--- src/rtl/cpu_test_pkg.sv ---
// Shared types for the RISCVCPU run-and-check sequencer: table entry layout and FSM states.
// Entry field widths are fixed here and must match the sequencer XLEN/DM_AW parameters (DM_AW >= 5).
package cpu_test_pkg;

   localparam int CHK_XLEN  = 32;
   localparam int CHK_DM_AW = 8;

   typedef enum logic {
      CHK_REG  = 1'b0,
      CHK_DMEM = 1'b1
   } check_kind_e;

   typedef struct packed {
      logic                 valid;
      check_kind_e          kind;
      logic [CHK_DM_AW-1:0] addr;
      logic [CHK_XLEN-1:0]  data;
   } check_entry_t;

   typedef enum logic [2:0] {
      S_IDLE,
      S_HOLD,
      S_RUN,
      S_CHK_ISSUE,
      S_CHK_CMP,
      S_DONE
   } seq_state_e;

endpackage

--- src/rtl/cpu_test_check_table.sv ---
// Expected-value table: one write port, asynchronous read, synchronous clear of the valid bits.
module cpu_test_check_table
   import cpu_test_pkg::*;
#(
   parameter int NUM_CHECKS = 16,
   parameter int IDX_W      = 4
) (
   input  logic             clock,
   input  logic             clear,
   input  logic             we,
   input  logic [IDX_W-1:0] widx,
   input  check_entry_t     wentry,
   input  logic [IDX_W-1:0] ridx,
   output check_entry_t     rentry
);

   check_entry_t mem [NUM_CHECKS];

   // Only the valid bits are cleared; stale payload is harmless behind valid=0.
   always_ff @(posedge clock) begin
      if (clear) begin
         for (int i = 0; i < NUM_CHECKS; i++) mem[i].valid <= 1'b0;
      end else if (we && (int'(widx) < NUM_CHECKS)) begin
         mem[widx] <= wentry;
      end
   end

   assign rentry = (int'(ridx) < NUM_CHECKS) ? mem[ridx] : '0;

endmodule

--- src/rtl/cpu_test_sequencer.sv ---
// Run-and-check controller for RISCVCPU bring-up: reset hold, bounded run window, table sweep.
// Define CPU_TEST_SEQ_FAILMASK_EN to add the per-entry fail_mask output.
module cpu_test_sequencer
   import cpu_test_pkg::*;
#(
   parameter int XLEN         = CHK_XLEN,
   parameter int NUM_CHECKS   = 16,
   parameter int DM_AW        = CHK_DM_AW,
   parameter int RESET_CYCLES = 2,
   parameter int RUN_CYCLES   = 500,
   parameter int CYC_W        = 64,
   localparam int IDX_W       = (NUM_CHECKS > 1) ? $clog2(NUM_CHECKS) : 1,
   localparam int CNT_W       = $clog2(NUM_CHECKS + 1)
) (
   input  logic                  clock,
   input  logic                  reset,
   input  logic                  start,
   input  logic                  tbl_we,
   input  logic [IDX_W-1:0]      tbl_idx,
   input  check_entry_t          tbl_entry,
   input  logic                  halt,
   output logic                  cpu_reset,
   output logic [4:0]            rf_raddr,
   input  logic [XLEN-1:0]       rf_rdata,
   output logic [DM_AW-1:0]      dm_raddr,
   input  logic [XLEN-1:0]       dm_rdata,
   output logic                  busy,
   output logic                  done,
   output logic                  pass,
   output logic [CNT_W-1:0]      pass_count,
   output logic [CNT_W-1:0]      fail_count,
   output logic [IDX_W-1:0]      first_fail,
`ifdef CPU_TEST_SEQ_FAILMASK_EN
   output logic [NUM_CHECKS-1:0] fail_mask,
`endif
   output logic [CYC_W-1:0]      cycle_count
);

   localparam int PH_MAX = (RESET_CYCLES > RUN_CYCLES) ? RESET_CYCLES : RUN_CYCLES;
   localparam int PH_W   = $clog2(PH_MAX + 1);

   function automatic logic [CYC_W-1:0] sat_inc(input logic [CYC_W-1:0] v);
      return (&v) ? v : v + 1'b1;
   endfunction

   seq_state_e        state, state_nxt;
   logic [PH_W-1:0]   ph_cnt;
   logic [IDX_W-1:0]  idx;
   check_entry_t      cur;
   logic              seq_clr, ph_clr, run_tick, idx_inc, enter_done;
   logic              vld_p1, match_p1, last, chk_phase, idle_like;

   cpu_test_check_table #(
      .NUM_CHECKS (NUM_CHECKS),
      .IDX_W      (IDX_W)
   ) u_table (
      .clock  (clock),
      .clear  (!reset),
      .we     (tbl_we && idle_like),
      .widx   (tbl_idx),
      .wentry (tbl_entry),
      .ridx   (idx),
      .rentry (cur)
   );

   assign idle_like = (state == S_IDLE) || (state == S_DONE);
   assign chk_phase = (state == S_CHK_ISSUE) || (state == S_CHK_CMP);
   assign busy      = !idle_like;
   assign cpu_reset = !((state == S_RUN) || chk_phase);
   assign last      = (idx == IDX_W'(NUM_CHECKS - 1));

   // Read address is held through CHK_CMP so a registered debug port sees it stable.
   assign rf_raddr = (chk_phase && cur.valid && cur.kind == CHK_REG)  ? cur.addr[4:0] : '0;
   assign dm_raddr = (chk_phase && cur.valid && cur.kind == CHK_DMEM) ? cur.addr      : '0;
   assign match_p1 = (cur.kind == CHK_REG) ? (rf_rdata == cur.data) : (dm_rdata == cur.data);

   always_ff @(posedge clock) begin
      if (!reset) state <= S_IDLE;
      else        state <= state_nxt;
   end

   always_comb begin
      state_nxt  = state;
      seq_clr    = 1'b0;
      ph_clr     = 1'b0;
      run_tick   = 1'b0;
      vld_p1     = 1'b0;
      idx_inc    = 1'b0;
      enter_done = 1'b0;
      case (state)
         S_IDLE, S_DONE: begin
            if (start) begin
               state_nxt = S_HOLD;
               seq_clr   = 1'b1;
            end
         end
         S_HOLD: begin
            if (ph_cnt == PH_W'(RESET_CYCLES - 1)) begin
               state_nxt = S_RUN;
               ph_clr    = 1'b1;
            end
         end
         S_RUN: begin
            run_tick = 1'b1;
            if (halt || ph_cnt == PH_W'(RUN_CYCLES - 1)) state_nxt = S_CHK_ISSUE;
         end
         S_CHK_ISSUE: begin
            if (cur.valid) begin
               state_nxt = S_CHK_CMP;
            end else begin
               idx_inc = 1'b1;
               if (last) begin
                  state_nxt  = S_DONE;
                  enter_done = 1'b1;
               end
            end
         end
         S_CHK_CMP: begin
            vld_p1  = 1'b1;
            idx_inc = 1'b1;
            if (last) begin
               state_nxt  = S_DONE;
               enter_done = 1'b1;
            end else begin
               state_nxt = S_CHK_ISSUE;
            end
         end
         default: state_nxt = S_IDLE;
      endcase
   end

   // Phase, sweep index and run counter
   always_ff @(posedge clock) begin
      if (!reset || seq_clr || ph_clr) ph_cnt <= '0;
      else if (state == S_HOLD || run_tick) ph_cnt <= ph_cnt + 1'b1;

      if (!reset || seq_clr) idx <= '0;
      else if (idx_inc) idx <= last ? '0 : idx + 1'b1;

      if (!reset || seq_clr) cycle_count <= '0;
      else if (run_tick) cycle_count <= sat_inc(cycle_count);
   end

   // Compare stage results
   always_ff @(posedge clock) begin
      if (!reset || seq_clr) begin
         pass_count <= '0;
         fail_count <= '0;
         first_fail <= '0;
         done       <= 1'b0;
         pass       <= 1'b0;
      end else begin
         if (vld_p1) begin
            if (match_p1) begin
               pass_count <= pass_count + 1'b1;
            end else begin
               fail_count <= fail_count + 1'b1;
               if (fail_count == '0) first_fail <= idx;
            end
         end
         if (enter_done) begin
            done <= 1'b1;
            pass <= (fail_count == '0) && !(vld_p1 && !match_p1);
         end
      end
   end

`ifdef CPU_TEST_SEQ_FAILMASK_EN
   always_ff @(posedge clock) begin
      if (!reset || seq_clr) fail_mask <= '0;
      else if (vld_p1 && !match_p1) fail_mask[idx] <= 1'b1;
   end
`endif

endmodule

--- config.mk ---
export PLATFORM = asap7
export DESIGN_NAME = cpu_test_sequencer
export DESIGN_NICKNAME = d
export VERILOG_FILES = /design/src/rtl/cpu_test_pkg.sv /design/src/rtl/cpu_test_check_table.sv /design/src/rtl/cpu_test_sequencer.sv
export SDC_FILE = /design/constraint.sdc
export NUM_CORES = 1
export LEC_CHECK = 0
export BUFFER_PORTS_ARGS = -buffer_cell BUFx4_ASAP7_75t_R
export CAP_MARGIN = 25
export CORE_MARGIN = 0.75
export CORE_UTILIZATION = 50
export CORNER = TC
export CTS_BUF_LIST = BUFx8_ASAP7_75t_R
export DETAILED_ROUTE_END_ITERATION = 16
export GPL_ROUTABILITY_DRIVEN = 0
export GPL_TIMING_DRIVEN = 0
export PLACE_DENSITY = 0.77
export SYNTH_ARGS = -nofsm -noshare
export SYNTH_HDL_FRONTEND = slang
export SYNTH_SLANG_ARGS = --single-unit
--- constraint.sdc ---
# times in ps, capacitances in fF
create_clock -name clock -period 717 [get_ports clock]
set_input_delay 143.4 -clock clock [delete_from_list [all_inputs] [get_ports clock]]
set_output_delay 143.4 -clock clock [all_outputs]
set_load 5 [all_outputs]
==> results.json, run 1 <==
{
  "status": "complete, no violations",
  "arrival_ps": 560,
  "fmax_ghz": 1.42,
  "synth_top_area_share_pct": 41.2,
  "ys_seq_area_share_pct": 41.2,
  "cts_tree": "built",
  "dp_hpwl_um": 13400,
  "start_util_pct": 50.3,
  "tightest_slew_ps": 146,
  "cap_violations": 0,
  "fin_crit_sh_pct": 98.1,
  "grt_max_degree": 29,
  "fin_nets": 4828,
  "vias_per_cell": 8.89,
  "root_buffer": "BUFx8",
  "die_area_um2": 1190,
  "drive_gt1_share_pct": 27.2,
  "maxSlewHeadroom_pct": 54.3,
  "power.total_mw": 5.68,
  "die_w_um": 34.6,
  "core_area_um2": 1090,
  "powerDensity_nw_per_um2": 9490,
  "syn_inst": 4416,
  "boundaryPins": 210,
  "final-setup-viol-count": 0,
  "setup_slack_ps": 13.9,
  "vias": 45200,
  "synthesis.area_um2": 546,
  "io_buffers": 209,
  "synthToLayoutAreaGrowth_pct": 9.66,
  "syn_avg_cell_area_um2": 0.124,
  "dieHeight_um": 34.6,
  "path_class": "reg2out",
  "skew_ps": 8.39,
  "numCtsBuffers": 91,
  "grt_overflow_total": 0,
  "clk_latency_ps": 100,
  "diodes": 0,
  "crit_path_max_fanout": 19,
  "cts_max_level": 3,
  "wl_per_cell_um": 3.72,
  "final_cell_area_um2": 599,
  "grt_pass1_wl_um": 25500,
  "rows": 122,
  "rsz0062_at_grt": "false",
  "place_ws_ps": 35.0,
  "synth_top_area_cell": "DFFHQNx1",
  "p_leak_nw": 553,
  "drtIter0Drc": 1227,
  "clkSlewWorstSetupHoldPaths_ps": 16,
  "endpoint_kind": "output port",
  "cts_buffer_depth": 3,
  "synthTopCellsByArea": "DFFHQNx1 (41%), AO21x1 (12%), OA211x2 (7.3%), AND3x1 (6.7%), NOR2x1 (6.3%)",
  "placed_area_um2": 576,
  "tns_ps": 0,
  "hold_class": "reg2reg",
  "start_kind": "flip-flop",
  "hold_viol": 0,
  "syn_nets": 4531,
  "r2r_cells": 13,
  "grt_pass1_vias": 37900,
  "ys_seq_elements": 772,
  "drv_slew": 0,
  "cp.required_ps": 574,
  "clkSinkCount": 772,
  "antenna_left": 0,
  "holdPathStages": 1,
  "post-route-min-period_ps": 703,
  "grt_use_total_pct": 18.4,
  "yosysWarnings": 1,
  "synth_cell_type_count": 36,
  "drt_wl_total_um": 18900,
  "ir_worst_vdd_mv": 3.75,
  "first_pass_iters": 7,
  "drc_errors": 0,
  "utilization_pct": 55.1
}
==> where the power goes <==
part,total [mW],leakage [nW],switching [mW],internal (mW)
sequential,2.48,174,0.306,2.17
clock,1.04,29.5,0.481,0.556
combinational,2.17,350,1.02,1.15
==> layer usage <==
metal  wire [um]  GRT usage [%]  vias up
M7            42          0.303        -
M6            99          0.378       14
M5          1070           6.53       75
M4          3790           9.70      756
M3          8390           35.0     4904
M2          5520           39.0    23900
M1             -              -    15600
==> sequential cells by signal, indices dropped and copies added, names as in the netlist, 3 cells and up, named ones only <==
register / cells
state: 3
u_table.mem: 672
ph_cnt: 9
fail_count: 5
pass_count: 5
first_fail: 4
idx: 4
cycle_count: 64
==> placed cells by master, fill, tap and decap left out, drive strengths merged, types with 74 or more instances in the layout <==
cell and count:
AND2 97, AND3 420, AO21 743, BUF 703, DFFHQN 772, INV 465, NAND2 332, NOR2 395
OA211 343, OAI21 74, OR3 172
==> through the flow <==
step                      hold slack (ps)  instances
after floorplan                      54.1       4416
after global placement               57.5       4931
after detailed placement             59.1       4931
after CTS                            59.2       5089
after global routing                 62.9       5089
final                                59.9       5089
==> final cells by class <==
type | count | area (um^2)
clock buffers | 115 | 20.1
multi-input cells | 2843 | 274
plain buffers | 378 | 28.9
repair buffers | 210 | 21.4
clock inverters | 48 | 2.55
inverters | 417 | 18.3
fillers | 5549 | 488
flip-flops and latches | 772 | 225
well taps | 306 | 8.92
==> logic make-up after synthesis <==
kind of cell,Yosys count,synth area share [%]
flops,772,41.2
xor+xnor,45,1.32
simple gates,1518,24.6
buf+inv,801,8.67
compound gates,1280,24.2
==> synthesized netlist by cell type, drive strengths merged <==
| cell | instances |
|---|---|
| OA33 | 2 |
| OR4 | 37 |
| AO222 | 1 |
| NOR3 | 1 |
| OAI22 | 12 |
| OA211 | 343 |
| XOR2 | 13 |
| AO22 | 1 |
| NAND3 | 2 |
| OR5 | 21 |
| AO31 | 1 |
| AND4 | 5 |
| DFFHQN | 772 |
| OAI21 | 74 |
| AND2 | 97 |
| AO21 | 743 |
| OR2 | 31 |
| NOR2 | 395 |
| BUF | 384 |
| AO211 | 20 |
| OR3 | 172 |
| AO32 | 2 |
| AOI21 | 9 |
| AND3 | 420 |
| XNOR2 | 32 |
| NAND2 | 332 |
| AOI211 | 33 |
| INV | 417 |
| OA21 | 37 |
| AND5 | 5 |
| AO33 | 2 |
==> path summary, 6_finish.rpt <==
| kind | start | to | slack [ps] |
|---|---|---|---|
| worst max-delay path | flip-flop | rf_raddr[4] | 14 |
| worst min-delay path | cycle_count[63]$_SDFFE_PP0P_ | cycle_count[63]$_SDFFE_PP0P_ | 60 |
| worst max register to register | flip-flop | first_fail[0]$_SDFFE_PP0P_ | 82 |
| worst min register to register | cycle_count[63]$_SDFFE_PP0P_ | cycle_count[63]$_SDFFE_PP0P_ | 60 |
==> repair_timing <==
item	CTS	global route
setup buffers	0	1
pin swaps	0	0
setup endpoints to repair	13	13
gates resized for setup	6	7
hold buffers	0	0
==> worst max-delay path, stage by stage (launching register included) <==
cell and delay [ps]:
DFFHQNx1 68, BUFx3 38, BUFx2 43, BUFx4f 47, BUFx3 42, BUFx2 36
OA211x2 44, OR3x1 33, AND3x1 20, AO21x1 26, AND3x1 19, BUFx4 30
Note: power is estimated with default switching activity, not from simulation.
==> run 2, diff against run 1 <==
==> constraint.sdc (replaced) <==
# times in ps, capacitances in fF
create_clock -name clock -period 717 [get_ports clock]
set_input_delay 143.4 -clock clock [delete_from_list [all_inputs] [get_ports clock]]
set_output_delay 143.4 -clock clock [all_outputs]
set_load 2 [all_outputs]
==> run 2 against run 1 <==
Compared with the run above: power barely moved; cell count did not move; count of clock-buffer cells in the layout did not move.
==> results.json, run 2 (synthesized netlist as in run 1, its figures left out) <==
{
  "rows": 122,
  "mostFrequentLayoutCell": "DFFHQNx1",
  "grt_use_total_pct": 18.4,
  "drv_slew": 0,
  "boundaryPins": 210,
  "clkSlewWorstSetupHoldPaths_ps": 15,
  "crit_path_max_fanout": 19,
  "hold_class": "reg2reg",
  "dp_hpwl_um": 13400,
  "start_util_pct": 50.3,
  "root_buffer": "BUFx8",
  "antenna_left": 0,
  "numCtsBuffers": 91,
  "drtIter0Drc": 1285,
  "drt_wl_total_um": 18900,
  "regMostFlops": "u_table.mem",
  "cts_tree": "built",
  "p_leak_nw": 553,
  "place_ws_ps": 38.9,
  "critPathMaxStageDelay_ps": 68,
  "grt_max_degree": 29,
  "tightest_slew_ps": 147,
  "layout_common_cells": "DFFHQNx1 (772), AO21x1 (743), INVx1 (448)",
  "grt_pass1_wl_um": 25500,
  "cp_slowest_cell": "DFFHQNx1",
  "power.total_mw": 5.68,
  "dieHeight_um": 34.6,
  "vias_per_cell": 8.93,
  "worstPathBufferInverterCount": 6,
  "internal-power_mw": 3.88,
  "fin_crit_sh_pct": 99.6,
  "skew_ps": 8.83,
  "largest_reg_flops": 672,
  "die_w_um": 34.6,
  "hold_viol": 0,
  "first_pass_iters": 4,
  "maxSlewHeadroom_pct": 54.0,
  "start_kind": "flip-flop",
  "cts_max_level": 3,
  "crit_chain": "BUFx3 > BUFx2 > BUFx4f > BUFx2 > BUFx2 > OA211x2 > OR3x1 > AND3x1 > AO21x1 > AND3x1 > BUFx4",
  "cts_hold_buffers": 0,
  "crit_top_cell": "BUFx2",
  "io_buffers": 209,
  "p_switching_mw": 1.80,
  "endpoint_kind": "output port",
  "status": "complete, no violations",
  "route.m4.wl_um": 3820,
  "seqPwrFrac_pct": 43.6,
  "grt_pass1_vias": 37900,
  "core_area_um2": 1090,
  "cts_buffer_depth": 3,
  "wl_per_cell_um": 3.72,
  "drive_gt1_share_pct": 27.2,
  "vias": 45400,
  "post-route-min-period_ps": 714,
  "power_frac_comb_pct": 38.1,
  "top_regs": "u_table.mem x672, cycle_count x64, ph_cnt x9",
  "clk_latency_ps": 102,
  "dr_wl_m3_um": 8390,
  "grt_overflow_total": 0,
  "ir_worst_vdd_mv": 3.74,
  "swShare_pct": 31.7,
  "arrival_ps": 571,
  "drc_errors": 0,
  "fmax_ghz": 1.40,
  "powerDensity_nw_per_um2": 9490,
  "final-setup-viol-count": 0,
  "whs_ps": 59.9,
  "synthToLayoutAreaGrowth_pct": 9.65,
  "path_class": "reg2out",
  "die_area_um2": 1190,
  "pwr-share-clk_pct": 18.2,
  "clkSinkCount": 772,
  "path_delay_family": "buffers and inverters",
  "fin_nets": 4828,
  "setup_slack_ps": 2.82,
  "diodes": 0,
  "utilization_pct": 55.1,
  "cap_violations": 0,
  "cp.required_ps": 574,
  "drt-m2-wl_um": 5500
}
## run 2: cell count changes in the layout (fill, tap and decap cells not counted)
cell    before  now
BUFx2      341  342
BUFx3       22   21
BUFx6f      11   10
BUFx5        0    1
## run 2: what timing repair did
action / 4_1_cts / 5_1_grt
setup buffers: 0 / 1
resized for setup: 5 / 6
endpoints found under the setup margin: 13 / 13
## run 2: per-layer routing
metal  vias to the layer above  GRT usage (%)  part of all wire, %
M1                       15600              -                    -
M2                       24000           39.0                   29
M3                        5037           35.0                   44
M4                         772           9.70                   20
M5                          73           6.53                  5.6
M6                           9          0.378                 0.53
M7                           -          0.303                 0.20
## run 2: worst paths after layout
kind	cells after the start	end	startpoint	slack, ps
worst min register to register	1	cycle_count[63]$_SDFFE_PP0P_	cycle_count[63]$_SDFFE_PP0P_	60
worst max register to register	13	first_fail[0]$_SDFFE_PP0P_	flip-flop	84
worst max-delay path	11	dm_raddr[0]	flip-flop	3
worst min-delay path	1	cycle_count[63]$_SDFFE_PP0P_	cycle_count[63]$_SDFFE_PP0P_	60
## run 2: cell type report
type	instances	area (um^2)
buffer	378	28.8
clock buffer	115	20.1
clock inverter	48	2.55
fill	5549	488
inverter	417	18.3
multi-input combinational	2843	274
sequential	772	225
tap	306	8.92
timing repair buffer	210	21.4
## run 2: power by group through the flow
| stage | sequential [mW] | clock [mW] | combinational [mW] |
|---|---|---|---|
| floorplan | 2.49 | 0 | 1.81 |
| finish | 2.48 | 1.04 | 2.17 |
| detailed placement | 2.52 | 0 | 2.11 |
| global route | 2.50 | 1.06 | 2.22 |
| CTS | 2.48 | 1.02 | 2.12 |
| global placement | 2.52 | 0 | 2.09 |
## run 2: per-stage QoR
stage,cell area [um^2],cells,TNS (ps)
2_1_floorplan,546,4416,0
3_3_place_gp,576,4931,0
3_5_place_dp,576,4931,0
4_1_cts,599,5089,0
5_1_grt,599,5089,-2.76
6_report,599,5089,0
==> run 3, diff against run 2 <==
==> constraint.sdc (replaced) <==
# times in ps, capacitances in fF
create_clock -name clock -period 717 [get_ports clock]
set_input_delay 143.4 -clock clock [delete_from_list [all_inputs] [get_ports clock]]
set_output_delay 143.4 -clock clock [all_outputs]
set_load 10 [all_outputs]
==> run 3 against run 2 <==
Compared with the run above: cell count hardly changed; wire length hardly changed; clock skew is 0.59 ps higher; via count is 0.25% lower; critical path depth stayed put; critical endpoint unchanged; sequential power hardly changed; largest cell class unchanged; first-iteration DRC count is 4.7% higher; utilization hardly changed.
==> results.json, run 3 (synthesized netlist as in run 1, its figures left out) <==
{
  "status": "complete, no violations",
  "hold_class": "reg2reg",
  "r2r_end": "first_fail[1]$_SDFFE_PP0P_",
  "cts_buffer_depth": 3,
  "crit_top_cell": "BUFx2",
  "cp.required_ps": 574,
  "cap_violations": 0,
  "vias": 45300,
  "wl_per_cell_um": 3.72,
  "mostFrequentLayoutCell": "DFFHQNx1",
  "dieHeight_um": 34.6,
  "ir_worst_vdd_mv": 3.74,
  "crit_path_max_fanout": 19,
  "die_w_um": 34.6,
  "power.total_mw": 5.70,
  "start_util_pct": 50.3,
  "regMostFlops": "u_table.mem",
  "grt_max_degree": 29,
  "dr_wl_m3_um": 8380,
  "die_area_um2": 1190,
  "endpoint_kind": "output port",
  "path_delay_family": "buffers and inverters",
  "route.m4.wl_um": 3850,
  "drt-m2-wl_um": 5460,
  "grt_pass1_vias": 37900,
  "grt_pass1_wl_um": 25500,
  "hold_viol": 0,
  "cts_hold_buffers": 0,
  "clkSinkCount": 772,
  "p_leak_nw": 553,
  "final-setup-viol-count": 0,
  "synthToLayoutAreaGrowth_pct": 9.65,
  "holdPathEnd": "cycle_count[63]$_SDFFE_PP0P_",
  "clkSlewWorstSetupHoldPaths_ps": 15,
  "fin_crit_sh_pct": 99.2,
  "crit_chain": "BUFx3 > BUFx2 > BUFx6f > BUFx2 > BUFx2 > OA211x2 > OR3x1 > AND3x1 > AO21x1 > AND3x1 > BUFx4",
  "fin_nets": 4827,
  "tightest_slew_ps": 140,
  "worstPathBufferInverterCount": 6,
  "path_class": "reg2out",
  "start_kind": "flip-flop",
  "rows": 122,
  "r2r_cells": 13,
  "utilization_pct": 55.1,
  "top_regs": "u_table.mem x672, cycle_count x64, ph_cnt x9",
  "m4_usage_pct": 9.70,
  "core_area_um2": 1090,
  "boundaryPins": 210,
  "numCtsBuffers": 91,
  "largest_reg_flops": 672,
  "critPathMaxStageDelay_ps": 68,
  "layout_common_cells": "DFFHQNx1 (772), AO21x1 (743), INVx1 (448)",
  "dp_hpwl_um": 13400,
  "use_m3_pct": 35.0,
  "first_pass_iters": 5,
  "regArea_um2": 225,
  "fillCellCount": 5548,
  "post-route-min-period_ps": 711,
  "drv_slew": 0,
  "grt_use_total_pct": 18.4,
  "maxSlewHeadroom_pct": 56.2,
  "io_buffers": 209,
  "cts_tree": "built",
  "drt_wl_total_um": 18900,
  "cp_slowest_cell": "DFFHQNx1",
  "tns_ps": 0,
  "arrival_ps": 568,
  "vias_per_cell": 8.91,
  "min_from": "cycle_count[63]$_SDFFE_PP0P_",
  "use_m2_pct": 39.0,
  "drive_gt1_share_pct": 27.1,
  "skew_ps": 9.42,
  "drtIter0Drc": 1346,
  "rrSetupSlack_ps": 84,
  "fmax_ghz": 1.41,
  "clk_latency_ps": 102,
  "diodes": 0,
  "antenna_left": 0,
  "multi_input_area_um2": 274,
  "cts_max_level": 3,
  "holdPathStages": 1,
  "drc_errors": 0,
  "root_buffer": "BUFx8",
  "grt_overflow_total": 0,
  "powerDensity_nw_per_um2": 9510,
  "busiest_layer": "M2"
}
==> run 3: worst max-delay path by stage <==
stage / slack [ps] / depth (start not counted) / from / end
after global routing: -2 / 11 / flip-flop / dm_raddr[0]
after global placement: 29 / 13 / flip-flop / dm_raddr[7]
final: 6 / 11 / flip-flop / dm_raddr[0]
after floorplan: 126 / 12 / flip-flop / dm_raddr[0]
after detailed placement: 30 / 13 / flip-flop / dm_raddr[6]
after CTS: 0.8 / 13 / flip-flop / rf_raddr[3]
==> run 3: layout make-up <==
cell class                      count  area share (%)
Buffer                            377            4.81
Clock buffer                      115            3.36
Clock inverter                     48           0.426
Inverter                          417            3.05
Multi-Input combinational cell   2843            45.7
Sequential cell                   772            37.6
Tap cell                          306            1.49
Timing Repair Buffer              210            3.58
==> run 3: per-stage QoR <==
step                      std cells  hold slack (ps)  setup slack (ps)  instance area [um^2]
after detailed placement       4931             59.1              29.6                   576
after global placement         4931             57.5              28.9                   576
after floorplan                4416             54.1               126                   546
final                          5088             59.9              5.73                   599
after global routing           5088             62.9             -1.76                   599
after CTS                      5089             59.2             0.790                   599
==> run 3: where the power goes <==
| group | switching [mW] | internal [mW] |
|---|---|---|
| clock | 0.482 | 0.556 |
| sequential | 0.306 | 2.17 |
| combinational | 1.03 | 1.15 |
==> run 3: metal layers <==
metal | vias to the layer above | share of wire [%]
M1 | 15600 | -
M2 | 23800 | 29
M3 | 5064 | 44
M4 | 784 | 20
M5 | 79 | 5.7
M6 | 11 | 0.52
M7 | - | 0.22
==> run 3: timing repair <==
item                       CTS  global route
cloned                       0             0
setup buffers                0             1
setup endpoints to repair   13            13
gates resized for setup      9             5
pin swaps                    0             0
